`src/rtl/tlb_ptw.sv`:
```
`default_nettype none
// +-----------------------------------------------------------------------------+
// | tlb_ptw : Sv39 page-table walker and PTE write-through engine for the TLB.  |
// | Revision: 1.0                                                               |
// +-----------------------------------------------------------------------------+
module tlb_ptw (
   input  logic        clk,
   input  logic        rst,
   input  logic [43:0] satp_ppn,
   input  logic        translate_req,
   input  logic        write_through_req,
   input  logic        tsl_read,
   input  logic        tsl_write,
   input  logic        tsl_execute,
   input  logic [63:0] pte_pa_va_in,
   input  logic [63:0] pte_in,
   output logic [43:0] PPN_in,
   output logic [63:0] PTE_in,
   output logic [63:0] PTE_pa_in,
   output logic        ready,
   output logic        entry_write,
   output logic        TLB_D_set,
   output logic        page_fault,
   output logic        mem_req,
   output logic        mem_we,
   output logic [63:0] mem_addr,
   output logic [63:0] mem_wdata,
   input  logic [63:0] mem_rdata,
   input  logic        mem_ack
);

   typedef enum logic [2:0] {
      S_IDLE   = 3'd0,
      S_FETCH  = 3'd1,
      S_EVAL   = 3'd2,
      S_UPDATE = 3'd3,
      S_DONE   = 3'd4,
      S_FAULT  = 3'd5,
      S_WT     = 3'd6
   } state_t;

   state_t      state_q;
   logic [1:0]  level_q;
   logic [43:0] base_q;
   logic [38:12] va_q;
   logic        write_q;
   logic        wt_q;
   logic        skip_q;
   logic [63:0] pte_q;
   logic [63:0] pte_pa_q;
   logic [43:0] ppn_q;

   logic        w_active_req;
   logic        w_noncanon;
   logic        w_leaf;
   logic        w_fault;
   logic        w_need_upd;
   logic [63:0] w_pte_upd;
   logic [43:0] w_leaf_ppn;
   logic        w_unused_access;

   function automatic logic [63:0] walk_addr(input logic [43:0] base,
                                             input logic [1:0]  lvl,
                                             input logic [26:0] vpns);
      logic [8:0] vpn;
      case (lvl)
         2'd2:    vpn = vpns[26:18];
         2'd1:    vpn = vpns[17:9];
         default: vpn = vpns[8:0];
      endcase
      return {8'd0, base, vpn, 3'b000};
   endfunction

   assign w_unused_access = tsl_read | tsl_execute;
   assign w_active_req    = wt_q ? write_through_req : translate_req;
   assign w_noncanon      = pte_pa_va_in[63:39] != {25{pte_pa_va_in[38]}};
   assign w_leaf          = pte_q[1] | pte_q[3];
   assign w_fault         = !pte_q[0] || (!pte_q[1] && pte_q[2])
                         || (!w_leaf && level_q == 2'd0)
                         || (w_leaf && level_q == 2'd2 && pte_q[27:10] != 18'd0)
                         || (w_leaf && level_q == 2'd1 && pte_q[18:10] != 9'd0);
   assign w_need_upd      = !pte_q[6] || (write_q && !pte_q[7]);
   assign w_pte_upd       = pte_q | {56'd0, write_q, 1'b1, 6'd0};

   // Superpages splice the untranslated VPN bits into the low PPN.
   always_comb begin
      w_leaf_ppn = pte_q[53:10];
      case (level_q)
         2'd2:    w_leaf_ppn = {pte_q[53:28], va_q[38:21]};
         2'd1:    w_leaf_ppn = {pte_q[53:19], va_q[20:12]};
         default: w_leaf_ppn = pte_q[53:10];
      endcase
   end

   always_ff @(posedge clk) begin
      if (rst) begin
         state_q     <= S_IDLE;
         level_q     <= 2'd0;
         base_q      <= 44'd0;
         va_q        <= '0;
         write_q     <= 1'b0;
         wt_q        <= 1'b0;
         skip_q      <= 1'b0;
         pte_q       <= 64'd0;
         pte_pa_q    <= 64'd0;
         ppn_q       <= 44'd0;
         PPN_in      <= 44'd0;
         PTE_in      <= 64'd0;
         PTE_pa_in   <= 64'd0;
         ready       <= 1'b0;
         entry_write <= 1'b0;
         TLB_D_set   <= 1'b0;
         page_fault  <= 1'b0;
         mem_req     <= 1'b0;
         mem_we      <= 1'b0;
         mem_addr    <= 64'd0;
         mem_wdata   <= 64'd0;
      end else begin
         ready       <= 1'b0;
         entry_write <= 1'b0;
         TLB_D_set   <= 1'b0;
         page_fault  <= 1'b0;
         case (state_q)
            S_IDLE: begin
               // The cycle after a response pulse ignores a still-held request.
               if (skip_q) begin
                  skip_q <= 1'b0;
               end else if (write_through_req) begin
                  wt_q      <= 1'b1;
                  mem_req   <= 1'b1;
                  mem_we    <= 1'b1;
                  mem_addr  <= pte_pa_va_in;
                  mem_wdata <= pte_in | 64'hC0;
                  state_q   <= S_WT;
               end else if (translate_req) begin
                  wt_q    <= 1'b0;
                  va_q    <= pte_pa_va_in[38:12];
                  write_q <= tsl_write;
                  level_q <= 2'd2;
                  base_q  <= satp_ppn;
                  if (w_noncanon) begin
                     page_fault <= 1'b1;
                     state_q    <= S_FAULT;
                  end else begin
                     mem_req  <= 1'b1;
                     mem_we   <= 1'b0;
                     mem_addr <= walk_addr(satp_ppn, 2'd2, pte_pa_va_in[38:12]);
                     state_q  <= S_FETCH;
                  end
               end
            end
            S_FETCH: begin
               if (mem_ack) begin
                  mem_req  <= 1'b0;
                  pte_q    <= mem_rdata;
                  pte_pa_q <= mem_addr;
                  state_q  <= w_active_req ? S_EVAL : S_IDLE;
               end
            end
            S_EVAL: begin
               if (!w_active_req) begin
                  state_q <= S_IDLE;
               end else if (w_fault) begin
                  page_fault <= 1'b1;
                  state_q    <= S_FAULT;
               end else if (!w_leaf) begin
                  base_q   <= pte_q[53:10];
                  level_q  <= level_q - 2'd1;
                  mem_req  <= 1'b1;
                  mem_we   <= 1'b0;
                  mem_addr <= walk_addr(pte_q[53:10], level_q - 2'd1, va_q);
                  state_q  <= S_FETCH;
               end else if (w_need_upd) begin
                  pte_q     <= w_pte_upd;
                  ppn_q     <= w_leaf_ppn;
                  mem_req   <= 1'b1;
                  mem_we    <= 1'b1;
                  mem_addr  <= pte_pa_q;
                  mem_wdata <= w_pte_upd;
                  state_q   <= S_UPDATE;
               end else begin
                  ready       <= 1'b1;
                  entry_write <= 1'b1;
                  PPN_in      <= w_leaf_ppn;
                  PTE_in      <= pte_q;
                  PTE_pa_in   <= pte_pa_q;
                  state_q     <= S_DONE;
               end
            end
            S_UPDATE: begin
               if (mem_ack) begin
                  mem_req <= 1'b0;
                  mem_we  <= 1'b0;
                  if (w_active_req) begin
                     ready       <= 1'b1;
                     entry_write <= 1'b1;
                     PPN_in      <= ppn_q;
                     PTE_in      <= pte_q;
                     PTE_pa_in   <= pte_pa_q;
                     state_q     <= S_DONE;
                  end else begin
                     state_q <= S_IDLE;
                  end
               end
            end
            S_WT: begin
               if (mem_ack) begin
                  mem_req <= 1'b0;
                  mem_we  <= 1'b0;
                  if (w_active_req) begin
                     ready     <= 1'b1;
                     TLB_D_set <= 1'b1;
                     state_q   <= S_DONE;
                  end else begin
                     state_q <= S_IDLE;
                  end
               end
            end
            S_DONE, S_FAULT: begin
               skip_q  <= 1'b1;
               state_q <= S_IDLE;
            end
            default: state_q <= S_IDLE;
         endcase
      end
   end

endmodule
`default_nettype wire

```
`config.mk`:
```
export PLATFORM = asap7
export DESIGN_NAME = tlb_ptw
export DESIGN_NICKNAME = d
export VERILOG_FILES = /design/src/rtl/tlb_ptw.sv
export SDC_FILE = /design/constraint.sdc
export NUM_CORES = 1
export LEC_CHECK = 0
export BUFFER_PORTS_ARGS = -buffer_cell BUFx2_ASAP7_75t_R
export CORE_MARGIN = 1.5
export CORE_UTILIZATION = 45
export CORNER = WC
export CTS_BUF_LIST = BUFx16f_ASAP7_75t_R
export CTS_CLUSTER_DIAMETER = 8
export DETAILED_ROUTE_END_ITERATION = 8
export GPL_ROUTABILITY_DRIVEN = 1
export PLACE_DENSITY = 0.71
export SETUP_SLACK_MARGIN = 10.0
export SYNTH_ARGS = -nofsm -noshare
export SYNTH_HDL_FRONTEND = slang
export SYNTH_SLANG_ARGS = --single-unit
```
`constraint.sdc`:
```
# times in ps, capacitances in fF
create_clock -name clk -period 971 [get_ports clk]
set_input_delay 194.2 -clock clk [delete_from_list [all_inputs] [get_ports clk]]
set_output_delay 194.2 -clock clk [all_outputs]
set_load 2 [all_outputs]
```
==> out/results.tsv, run 1 <==
stage	metric	value	unit
status	outcome	completed	
critical_path	arrival	874	ps
placement	port_buffers	545	
timing	setup-tns-final	0	ps
critical_path	worstPathCellList	AND2x2, AOI211x1, OAI21x1, AND4x2, BUFx5, BUFx5, OA21x2, AOI211x1	
route	wl_m2	4570	microns
power_and_ir_drop	power_density	4650	nW/um^2
finish	area_growth	9.89	%
yosys	synth_ff_type	DFFHQNx1	
route	viasPerCell	8.33	
flow_run	cap_violations	0	
critical_path	end_kind	flip-flop	
cts	cts_tree	built	
route	drc_errors	0	
cts	cts-resized-gates	0	
critical_path	critPathMaxStageDelay	131	ps
timing	timing.final.crit_share	80.8	%
critical_path	cp.required	1061	ps
floorplanning	start_util	45.3	%
cts	cts_buffer_depth	3	
placement	place_area	420	sq um
route	drtIter0Drc	847	
placement	dp_slack	213	ps
cts	clkTransAtPathRegs	22	ps
floorplanning	die_w	32.9	microns
critical_path	r2r_cells	8	
route	routed-wl-m4	1750	microns
cts	root_buffer	BUFx16f	
floorplanning	fp-row-count	110	
finish	diodes	0	
timing	period_minus_slack	785	ps
yosys	syn_avg_cell_area	0.127	sq um
cts	htreeDepth	2	
critical_path	worstSetupStartpointType	flip-flop	
grt	global_route.overflow_total	0	
finish	fin_nets	3568	
critical_path	r2r_slack	186	ps
yosys	async_flop_share	0	%
critical_path	crit_path_max_fanout	76	
finish	layoutNonFillerInstCount	3629	
finish	design_area	441	sq um
critical_path	reg2reg_from	pte_q[1]$_SDFFE_PP0P_	
critical_path	critPathTopFamily	buffers and inverters	
cts	cts.hold.buffers_added	0	
critical_path	critPathSlowestCell	DFFHQNx1	
floorplanning	io-pin-count	550	
worst_hold_path	min_to	mem_wdata[6]$_SDFFE_PP0P_	
placement	dp_hpwl	8320	microns
yosys	ys_ff_latch	513	
grt	grtUsageTotal	12.5	%
worst_hold_path	min_path_cells	1	
cts	cts_buffers	40	
timing	slew_violations	0	
route	vias	30247	
placement	dp_cells	3557	
timing	clock_skew	13.1	ps
timing	fin_ws	186	ps
yosys	yosysWarnings	1	
power_and_ir_drop	max-vdd-ir-drop	2.28	mV
route	wirelength	11800	microns
route	antenna_left	0	
worst_hold_path	hp-class	flip-flop to flip-flop	
finish	drive_gt1_share	39.3	%
floorplanning	dieArea	1080	sq um
yosys	synth-seq-area-share	37.3	%
cts	clock_latency	111	ps
yosys	synthCells	3147	
route	m3_length	5030	microns
critical_path	path_buf_inv	2	
timing	rsz0062_at_grt	no	
timing	hold_viol	0	
placement	routabilityCongestion	0.586	
timing	setup_violations	0	
grt	grt_pass1_wl	16800	microns
route	drt-pass1-iter-count	4	
grt	grt_max_degree	83	
yosys	yosys.cell_types.count	32	
floorplanning	die_h	32.9	microns
grt	grt_pass1_vias	26445	
yosys	syn_area	401	sq um
cts	postCtsSetupBuffers	0	
timing	worst_pin_slew	279	ps
cts	clock-sinks	513	
yosys	synthesis.nets	3391	
critical_path	worst-setup-path-type	flip-flop to flip-flop	
power_and_ir_drop	p_leak	5.78	uW
route	wl_per_cell	3.25	microns
worst_hold_path	hp-start	mem_wdata[6]$_SDFFE_PP0P_	
timing	slew_headroom	12.7	%
critical_path	r2r_end	PTE_in[22]$_SDFFE_PP0P_	
timing	fmax	1270	MHz
floorplanning	core_area	885	sq um
-- cells by family (layout without fill, tap and decap cells) --
| kind of cell | count (synthesis) | count (layout) | synth area share, % |
|---|---|---|---|
| compound gates | 1040 | 1040 | 32.9 |
| xor+xnor | 1 | 1 | 0.0400 |
| buf+inv | 825 | 1031 | 12.5 |
| flops | 513 | 513 | 37.3 |
| simple gates | 768 | 768 | 17.3 |
-- power by group --
part / internal [uW] / leakage (uW) / total, uW / switching, uW
combinational: 349 / 4.08 / 811 / 457
sequential: 673 / 1.34 / 762 / 87.9
clock: 256 / 0.366 / 479 / 222
-- cell usage after synthesis, types with 4 or more instances --
cell type | number | area, sq um
DFFHQNx1 | 513 | 150
BUFx2 | 447 | 32.6
INVx1 | 356 | 15.6
AOI211x1 | 291 | 50.9
NAND2x1 | 264 | 23.1
OA211x2 | 254 | 29.6
OA21x2 | 220 | 22.5
AO21x1 | 182 | 15.9
AND2x2 | 126 | 11.0
AND3x1 | 123 | 10.8
OR3x1 | 87 | 7.61
AND4x1 | 66 | 6.74
OR4x1 | 51 | 5.21
OAI21x1 | 39 | 4.55
AOI21x1 | 22 | 2.57
BUFx3 | 21 | 1.84
OR2x2 | 21 | 1.84
NOR2x1 | 20 | 1.75
AO31x2 | 14 | 3.27
AO32x1 | 12 | 1.40
NOR3x1 | 4 | 0.642
-- layer usage --
metal	part of all wire (%)	global-route usage, %
M3	43	22.3
M7	0	0
M4	15	6.22
M2	39	30.5
M6	0.093	0.103
M5	3.6	2.60
-- layout by cell type, fill, tap and decap left out, types with 20 or more instances in the layout --
cell,synthesis,final
BUFx2,447,558
DFFHQNx1,513,512
INVx1,356,355
AOI211x1,291,291
NAND2x1,264,264
OA211x2,254,254
OA21x2,220,220
AO21x1,182,181
AND2x2,126,126
AND3x1,123,123
OR3x1,87,87
AND4x1,66,66
OR4x1,51,51
BUFx16f,0,43
OAI21x1,39,39
AOI21x1,22,22
OR2x2,21,21
BUFx5,0,21
NOR2x1,20,20
-- stage by stage --
step / power (uW) / hold WS (ps) / utilization, %
floorplan: 1450 / 77.0 / -
global placement: 1580 / 80.0 / 47.5
detailed placement: 1580 / 82.0 / 47.5
CTS: 2050 / 81.9 / 49.7
global route: 2110 / 86.7 / 49.8
finish: 2050 / 80.6 / 49.8
-- registers in the layout (all words and copies together), names as in the netlist --
name,flops
PPN_in,44
PTE_in,64
PTE_pa_in,64
TLB_D_set,1
entry_write,1
level_q,2
mem_addr,64
mem_req,1
mem_wdata,64
mem_we,1
page_fault,1
ppn_q,44
pte_pa_q,64
pte_q,64
ready,1
skip_q,1
state_q,3
va_q,27
write_q,1
wt_q,1
-- worst max path at each step --
stage                                  startpoint                       end  depth (start not counted)
final                       pte_q[1]$_SDFFE_PP0P_   PTE_in[22]$_SDFFE_PP0P_                          8
after global routing      level_q[1]$_SDFFE_PP0P_   PTE_in[22]$_SDFFE_PP0P_                          8
after CTS                 level_q[1]$_SDFFE_PP0P_   PTE_in[22]$_SDFFE_PP0P_                          8
after detailed placement  level_q[1]$_SDFFE_PP0P_   PTE_in[24]$_SDFFE_PP0P_                          8
after global placement    state_q[1]$_SDFFE_PP0P_   PTE_in[49]$_SDFFE_PP0P_                          7
after floorplan                  pte_pa_va_in[38]  mem_addr[0]$_SDFFE_PP0P_                          9
-- cell type report --
type / instances / area, sq um
fillers: 4562 / 444
multi-input cells: 1809 / 201
flip-flops and latches: 513 / 150
repair buffers: 604 / 46.2
inverters: 356 / 15.6
clock buffers: 43 / 13.8
well taps: 276 / 8.05
clock inverters: 28 / 6.11
Note: power is estimated with default switching activity, not from simulation.
==> run 2, diff against run 1 <==
==> constraint.sdc (replaced) <==
# times in ps, capacitances in fF
create_clock -name clk -period 810 [get_ports clk]
set_input_delay 162 -clock clk [delete_from_list [all_inputs] [get_ports clk]]
set_output_delay 162 -clock clk [all_outputs]
set_load 2 [all_outputs]
==> run 2 against run 1 <==
Against the previous run: via count up 0.43%; clock skew down 0.28 ps; non-clock buffer count up 10; highest routed layer unchanged; global-route usage down 0.067 points; largest power group unchanged; first-iteration DRC count up 1.3%; sequential cell count unchanged.
==> out/results.tsv, run 2 (synthesis gave the netlist of run 1 again) <==
stage	metric	value	unit	change
status	outcome	completed		
timing	fmax	1510	MHz	+18%
critical_path	cp.required	900	ps	-161 ps
floorplanning	core_area	885	sq um	unchanged
finish	fin_nets	3578		+0.28%
placement	routabilityCongestion	0.590		+0.70%
route	drt-pass1-iter-count	4		unchanged
floorplanning	dieArea	1080	sq um	unchanged
timing	setup-tns-final	0	ps	unchanged
finish	final_common_cell	BUFx2		
cts	cts_buffer_depth	3		unchanged
route	wl_per_cell	3.23	microns	-0.58%
worst_hold_path	min_path_cells	1		unchanged
power_and_ir_drop	power_density	5560	nW/um^2	+19%
cts	clock_latency	112	ps	about the same
timing	slew_headroom	9.14	%	-3.6 points
route	vias	30376		+0.43%
finish	layout_common_cells	BUFx2 (575), DFFHQNx1 (512), INVx1 (356), AOI211x1 (291), NAND2x1 (264)		
finish	drive_gt1_share	39.5	%	+0.17 points
finish	diodes	0		unchanged
critical_path	r2r_cells	8		unchanged
cts	cts_buffers	40		unchanged
timing	hold_viol	0		unchanged
floorplanning	fp-row-count	110		unchanged
floorplanning	die_h	32.9	microns	unchanged
placement	port_buffers	545		unchanged
route	wirelength	11800	microns	-0.28%
grt	grt_pass1_vias	26541		+0.36%
critical_path	r2r_slack	147	ps	-39 ps
timing	slew_violations	0		unchanged
power_and_ir_drop	seqPwrFrac	36.8	%	-0.4 points
cts	root_buffer	BUFx16f		
cts	htreeDepth	2		unchanged
route	antenna_left	0		unchanged
cts	clkTransAtPathRegs	22	ps	about the same
placement	dp_hpwl	8320	microns	about the same
timing	setup_violations	0		unchanged
power_and_ir_drop	p_total	2460	uW	+20%
finish	area_growth	10.1	%	
grt	grt_max_degree	99		+19%
finish	final_core_util	49.9	%	+0.089 points
route	drtIter0Drc	858		+1.3%
timing	whs	79.1	ps	-1.50 ps
timing	timing.final.crit_share	81.8	%	+1.0 points
timing	clock_skew	12.8	ps	-0.284 ps
critical_path	worstSetupStartpointType	flip-flop		
critical_path	worst-setup-path-type	flip-flop to flip-flop		
cts	clock-sinks	513		unchanged
timing	period_minus_slack	663	ps	-122 ps
grt	global_route.overflow_total	0		unchanged
route	drc_errors	0		unchanged
route	viasPerCell	8.35		+0.12%
power_and_ir_drop	p_int	1530	uW	+20%
critical_path	end_kind	flip-flop		
finish	nFillCells	4549		-0.28%
cts	postCtsSetupBuffers	0		unchanged
timing	rsz0062_at_grt	no		
power_and_ir_drop	p_sw_share	37.4	%	about the same
grt	grtUsageTotal	12.5	%	-0.067 points
floorplanning	io-pin-count	550		unchanged
critical_path	r2r_end	PTE_in[35]$_SDFFE_PP0P_		
grt	grt_pass1_wl	16800	microns	-0.33%
power_and_ir_drop	p_leak	5.81	uW	+0.43%
worst_hold_path	min_to	mem_wdata[6]$_SDFFE_PP0P_		
power_and_ir_drop	max-vdd-ir-drop	2.56	mV	+12%
power_and_ir_drop	p_switching	919	uW	+20%
cts	cts_tree	built		
timing	worst_pin_slew	291	ps	+11.5 ps
critical_path	crit_path_max_fanout	56		-26%
flow_run	cap_violations	0		unchanged
worst_hold_path	hp-start	mem_wdata[6]$_SDFFE_PP0P_		
cts	cts-resized-gates	0		unchanged
worst_hold_path	hp-class	flip-flop to flip-flop		
floorplanning	start_util	45.3	%	unchanged
cts	cts.hold.buffers_added	0		unchanged
floorplanning	die_w	32.9	microns	unchanged
power_and_ir_drop	combPwrFrac	40.0	%	+0.5 points
critical_path	arrival	753	ps	-122 ps
power_and_ir_drop	clkPwrFrac	23.3	%	about the same
critical_path	reg2reg_from	pte_q[18]$_SDFFE_PP0P_		
-- run 2: final cells by class --
class | count | area (sq um) | area share [%]
timing repair buffer | 614 | 47.1 | 10.7
inverter | 356 | 15.6 | 3.54
clock inverter | 30 | 6.27 | 1.42
multi-input combinational | 1809 | 201 | 45.6
sequential | 513 | 150 | 33.9
clock buffer | 42 | 13.5 | 3.05
tap | 276 | 8.05 | 1.82
-- run 2: metal layers --
| metal | track usage (%) | routed length, microns | vias up | part of all wire, % |
|---|---|---|---|---|
| M6 | 0.189 | 18 | 0 | 0.15 |
| M5 | 2.70 | 433 | 8 | 3.7 |
| M1 | - | - | 11110 | - |
| M2 | 31.0 | 4620 | 16546 | 39 |
| M3 | 22.0 | 4980 | 2326 | 42 |
| M4 | 5.54 | 1700 | 386 | 14 |
| M7 | 0 | 0 | - | 0 |
-- run 2: worst max-delay path, cell delays in order (launching register included) --
cell	delay [ps]
DFFHQNx1	135
AND5x1	81
AND2x2	37
AO221x1	55
AND4x2	74
BUFx5	65
BUFx24	66
OA21x2	56
AOI211x1	16
-- run 2: worst max path at each step --
stage | start | end | slack (ps) | cells after the start
4_1_cts | pte_q[26]$_SDFFE_PP0P_ | PPN_in[39]$_SDFFE_PP0P_ | 159 | 6
5_1_grt | pte_q[26]$_SDFFE_PP0P_ | PPN_in[39]$_SDFFE_PP0P_ | 130 | 6
6_report | pte_q[18]$_SDFFE_PP0P_ | PTE_in[35]$_SDFFE_PP0P_ | 147 | 8
2_1_floorplan | pte_pa_va_in[38] | mem_addr[0]$_SDFFE_PP0P_ | 242 | 9
3_3_place_gp | pte_pa_va_in[38] | mem_addr[44]$_SDFFE_PP0P_ | 104 | 8
3_5_place_dp | pte_pa_va_in[38] | mem_addr[43]$_SDFFE_PP0P_ | 97 | 8
-- run 2: power groups by stage --
| stage | sequential, uW | clock, uW | combinational [uW] |
|---|---|---|---|
| 2_1_floorplan | 898 | 0 | 841 |
| 3_3_place_gp | 921 | 0 | 970 |
| 3_5_place_dp | 921 | 0 | 976 |
| 4_1_cts | 902 | 572 | 979 |
| 5_1_grt | 909 | 590 | 1030 |
| 6_report | 903 | 571 | 982 |
-- run 2: per-stage QoR --
| step | instance area [sq um] | worst slack (ps) | std cells |
|---|---|---|---|
| after CTS | 441 | 159 | 3638 |
| after global routing | 442 | 130 | 3640 |
| final | 442 | 147 | 3640 |
| after floorplan | 401 | 242 | 3147 |
| after detailed placement | 421 | 96.8 | 3566 |
| after global placement | 421 | 104 | 3566 |
==> run 3, diff against run 2 <==
==> constraint.sdc (replaced) <==
# times in ps, capacitances in fF
create_clock -name clk -period 680 [get_ports clk]
set_input_delay 136 -clock clk [delete_from_list [all_inputs] [get_ports clk]]
set_output_delay 136 -clock clk [all_outputs]
set_load 2 [all_outputs]
==> run 3 against run 2 <==
Against the previous run: the run now ends with slew limit unresolved; largest power group unchanged; clock skew about the same; design area up 0.55%; non-clock buffer count rose by 32; wire length grew 0.86%; final cell count is 0.93% higher; sequential power up 18%; setup slack lost 120 ps; first-iteration DRC count fell by 20%; sequential share of layout area decreased by 0.19 points; combinational power increased by 21%.
==> out/results.tsv, run 3 (synthesis gave the netlist of run 1 again) <==
stage	metric	value	unit	change
route	drc_errors	0		unchanged
floorplanning	io-pin-count	550		unchanged
floorplanning	start_util	45.3	%	unchanged
grt	grt_max_degree	89		-10%
timing	fmax	1520	MHz	+1.0%
power_and_ir_drop	p_leak	5.84	uW	+0.50%
placement	dp_cells	3598		+0.90%
worst_hold_path	hp-class	input pin to flip-flop		
route	drt-pass1-iter-count	4		unchanged
cts	cts.hold.buffers_added	0		unchanged
finish	final_common_cell	BUFx2		
cts	cts_buffers	40		unchanged
cts	cts-resized-gates	0		unchanged
critical_path	worst-setup-path-type	flip-flop to flip-flop		
cts	clkTransAtPathRegs	21	ps	about the same
power_and_ir_drop	power_density	6610	nW/um^2	+19%
route	wirelength	11900	microns	+0.86%
critical_path	setup.worst_path.end	PTE_in[35]$_SDFFE_PP0P_		
critical_path	cp.required	771	ps	-129 ps
timing	period_minus_slack	656	ps	-6.86 ps
route	wl_per_cell	3.23	microns	about the same
status	outcome	complete, but fails checks		
floorplanning	die_h	32.9	microns	unchanged
finish	nFillCells	4553		+0.088%
cts	cts_buffer_depth	3		unchanged
critical_path	reg2reg_from	pte_q[3]$_SDFFE_PP0P_		
cts	cts_tree	built		
grt	grt_pass1_wl	16900	microns	+0.85%
floorplanning	core_area	885	sq um	unchanged
cts	root_buffer	BUFx16f		
critical_path	r2r_slack	24	ps	-123 ps
critical_path	path_depth	7		-1
flow_run	cap_violations	0		unchanged
critical_path	worstPathCellList	NAND2x1, OA211x2, AND2x2, AND4x2, BUFx5, OA21x2, AOI211x1		
grt	global_route.overflow_total	0		unchanged
route	viasPerCell	8.33		-0.21%
finish	area_growth	10.7	%	
critical_path	startpoint	pte_q[3]$_SDFFE_PP0P_		
critical_path	worstSetupStartpointType	flip-flop		
timing	whs	72.7	ps	-6.42 ps
timing	clock_skew	12.8	ps	+0.0283 ps
timing	rsz0062_at_grt	no		
timing	setup_violations	0		unchanged
route	antenna_left	0		unchanged
critical_path	path_buf_inv	1		-1
cts	clock-sinks	513		unchanged
route	vias	30595		+0.72%
timing	worst_pin_slew	364	ps	+73.3 ps
power_and_ir_drop	max-vdd-ir-drop	3.61	mV	+41%
finish	diodes	0		unchanged
critical_path	end_kind	flip-flop		
cts	postCtsSetupBuffers	0		unchanged
placement	dp_hpwl	8500	microns	+2.2%
critical_path	r2r_cells	7		-1
timing	slew_headroom	-13.8	%	-23 points
status	violations	slew limit		
placement	routabilityCongestion	0.592		+0.25%
placement	port_buffers	545		unchanged
floorplanning	dieArea	1080	sq um	unchanged
grt	grt_pass1_vias	26651		+0.41%
critical_path	arrival	747	ps	-6 ps
cts	htreeDepth	2		unchanged
finish	drive_gt1_share	40.1	%	+0.55 points
floorplanning	die_w	32.9	microns	unchanged
timing	hold_viol	0		unchanged
floorplanning	fp-row-count	110		unchanged
critical_path	r2r_end	PTE_in[35]$_SDFFE_PP0P_		
power_and_ir_drop	p_total	2940	uW	+20%
critical_path	crit_path_max_fanout	77		+38%
route	drtIter0Drc	683		-20%
critical_path	critPathMaxStageDelay	121	ps	-14 ps
finish	layout_common_cells	BUFx2 (595), DFFHQNx1 (512), INVx1 (358), AOI211x1 (291), NAND2x1 (264)		
timing	slew_violations	39		+39
critical_path	critPathTopFamily	simple AND/OR/NAND/NOR gates		
finish	fin_nets	3610		+0.89%
critical_path	critPathSlowestCell	DFFHQNx1		
grt	grtUsageTotal	12.6	%	+0.17 points
finish	layoutNonFillerInstCount	3674		+0.93%
cts	clock_latency	112	ps	about the same
timing	timing.final.crit_share	96.5	%	+15 points
timing	setup-tns-final	0	ps	unchanged
[run 3: changes by cell type in the layout (fill, tap and decap cells not counted), sizes merged]
cell,before,now
BUF,656,688
CKINVDC,13,12
INV,373,376
[run 3: final cells by class]
cell class	count	area, sq um	share of cell area, %
clock buffers	42	13.5	3.03
clock inverters	32	6.02	1.36
inverters	356	15.6	3.52
multi-input cells	1809	201	45.4
flip-flops and latches	513	150	33.7
well taps	276	8.05	1.81
repair buffers	646	49.7	11.2
[run 3: worst min path at each step]
| stage | startpoint | to | slack (ps) | cells past startpoint |
|---|---|---|---|---|
| CTS | pte_in[0] | mem_wdata[0]$_SDFFE_PP0P_ | 64 | 3 |
| floorplan | mem_wdata[6]$_SDFFE_PP0P_ | mem_wdata[6]$_SDFFE_PP0P_ | 77 | 1 |
| finish | pte_in[0] | mem_wdata[0]$_SDFFE_PP0P_ | 73 | 3 |
| detailed placement | mem_wdata[6]$_SDFFE_PP0P_ | mem_wdata[6]$_SDFFE_PP0P_ | 81 | 1 |
| global route | pte_in[0] | mem_wdata[0]$_SDFFE_PP0P_ | 67 | 3 |
| global placement | mem_wdata[6]$_SDFFE_PP0P_ | mem_wdata[6]$_SDFFE_PP0P_ | 80 | 1 |
[run 3: tightest hold or removal path: stages]
cell,delay (ps)
BUFx2,25
NOR2x1,16
AOI221x1,20
[run 3: power breakdown]
part	internal, uW	total [uW]	switching, uW
logic	512	1190	677
clock network	358	674	315
registers	961	1070	105
[run 3: stage by stage]
| stage | utilization (%) | setup slack [ps] | area [sq um] |
|---|---|---|---|
| after global placement | 47.9 | 59.0 | 424 |
| after global routing | 50.2 | 19.4 | 444 |
| final | 50.2 | 24.0 | 444 |
| after floorplan | - | 138 | 401 |
| after detailed placement | 47.9 | 58.4 | 424 |
| after CTS | 50.1 | 58.1 | 443 |
[run 3: routing by layer]
layer  track usage, %  vias to the layer above  wire [microns]
M5               2.66                        2             414
M4               6.28                      367            1830
M3               22.5                     2381            5080
M6                  0                        0               0
M1                  -                    11176               -
M7                  0                        -               0
M2               30.7                    16669            4520
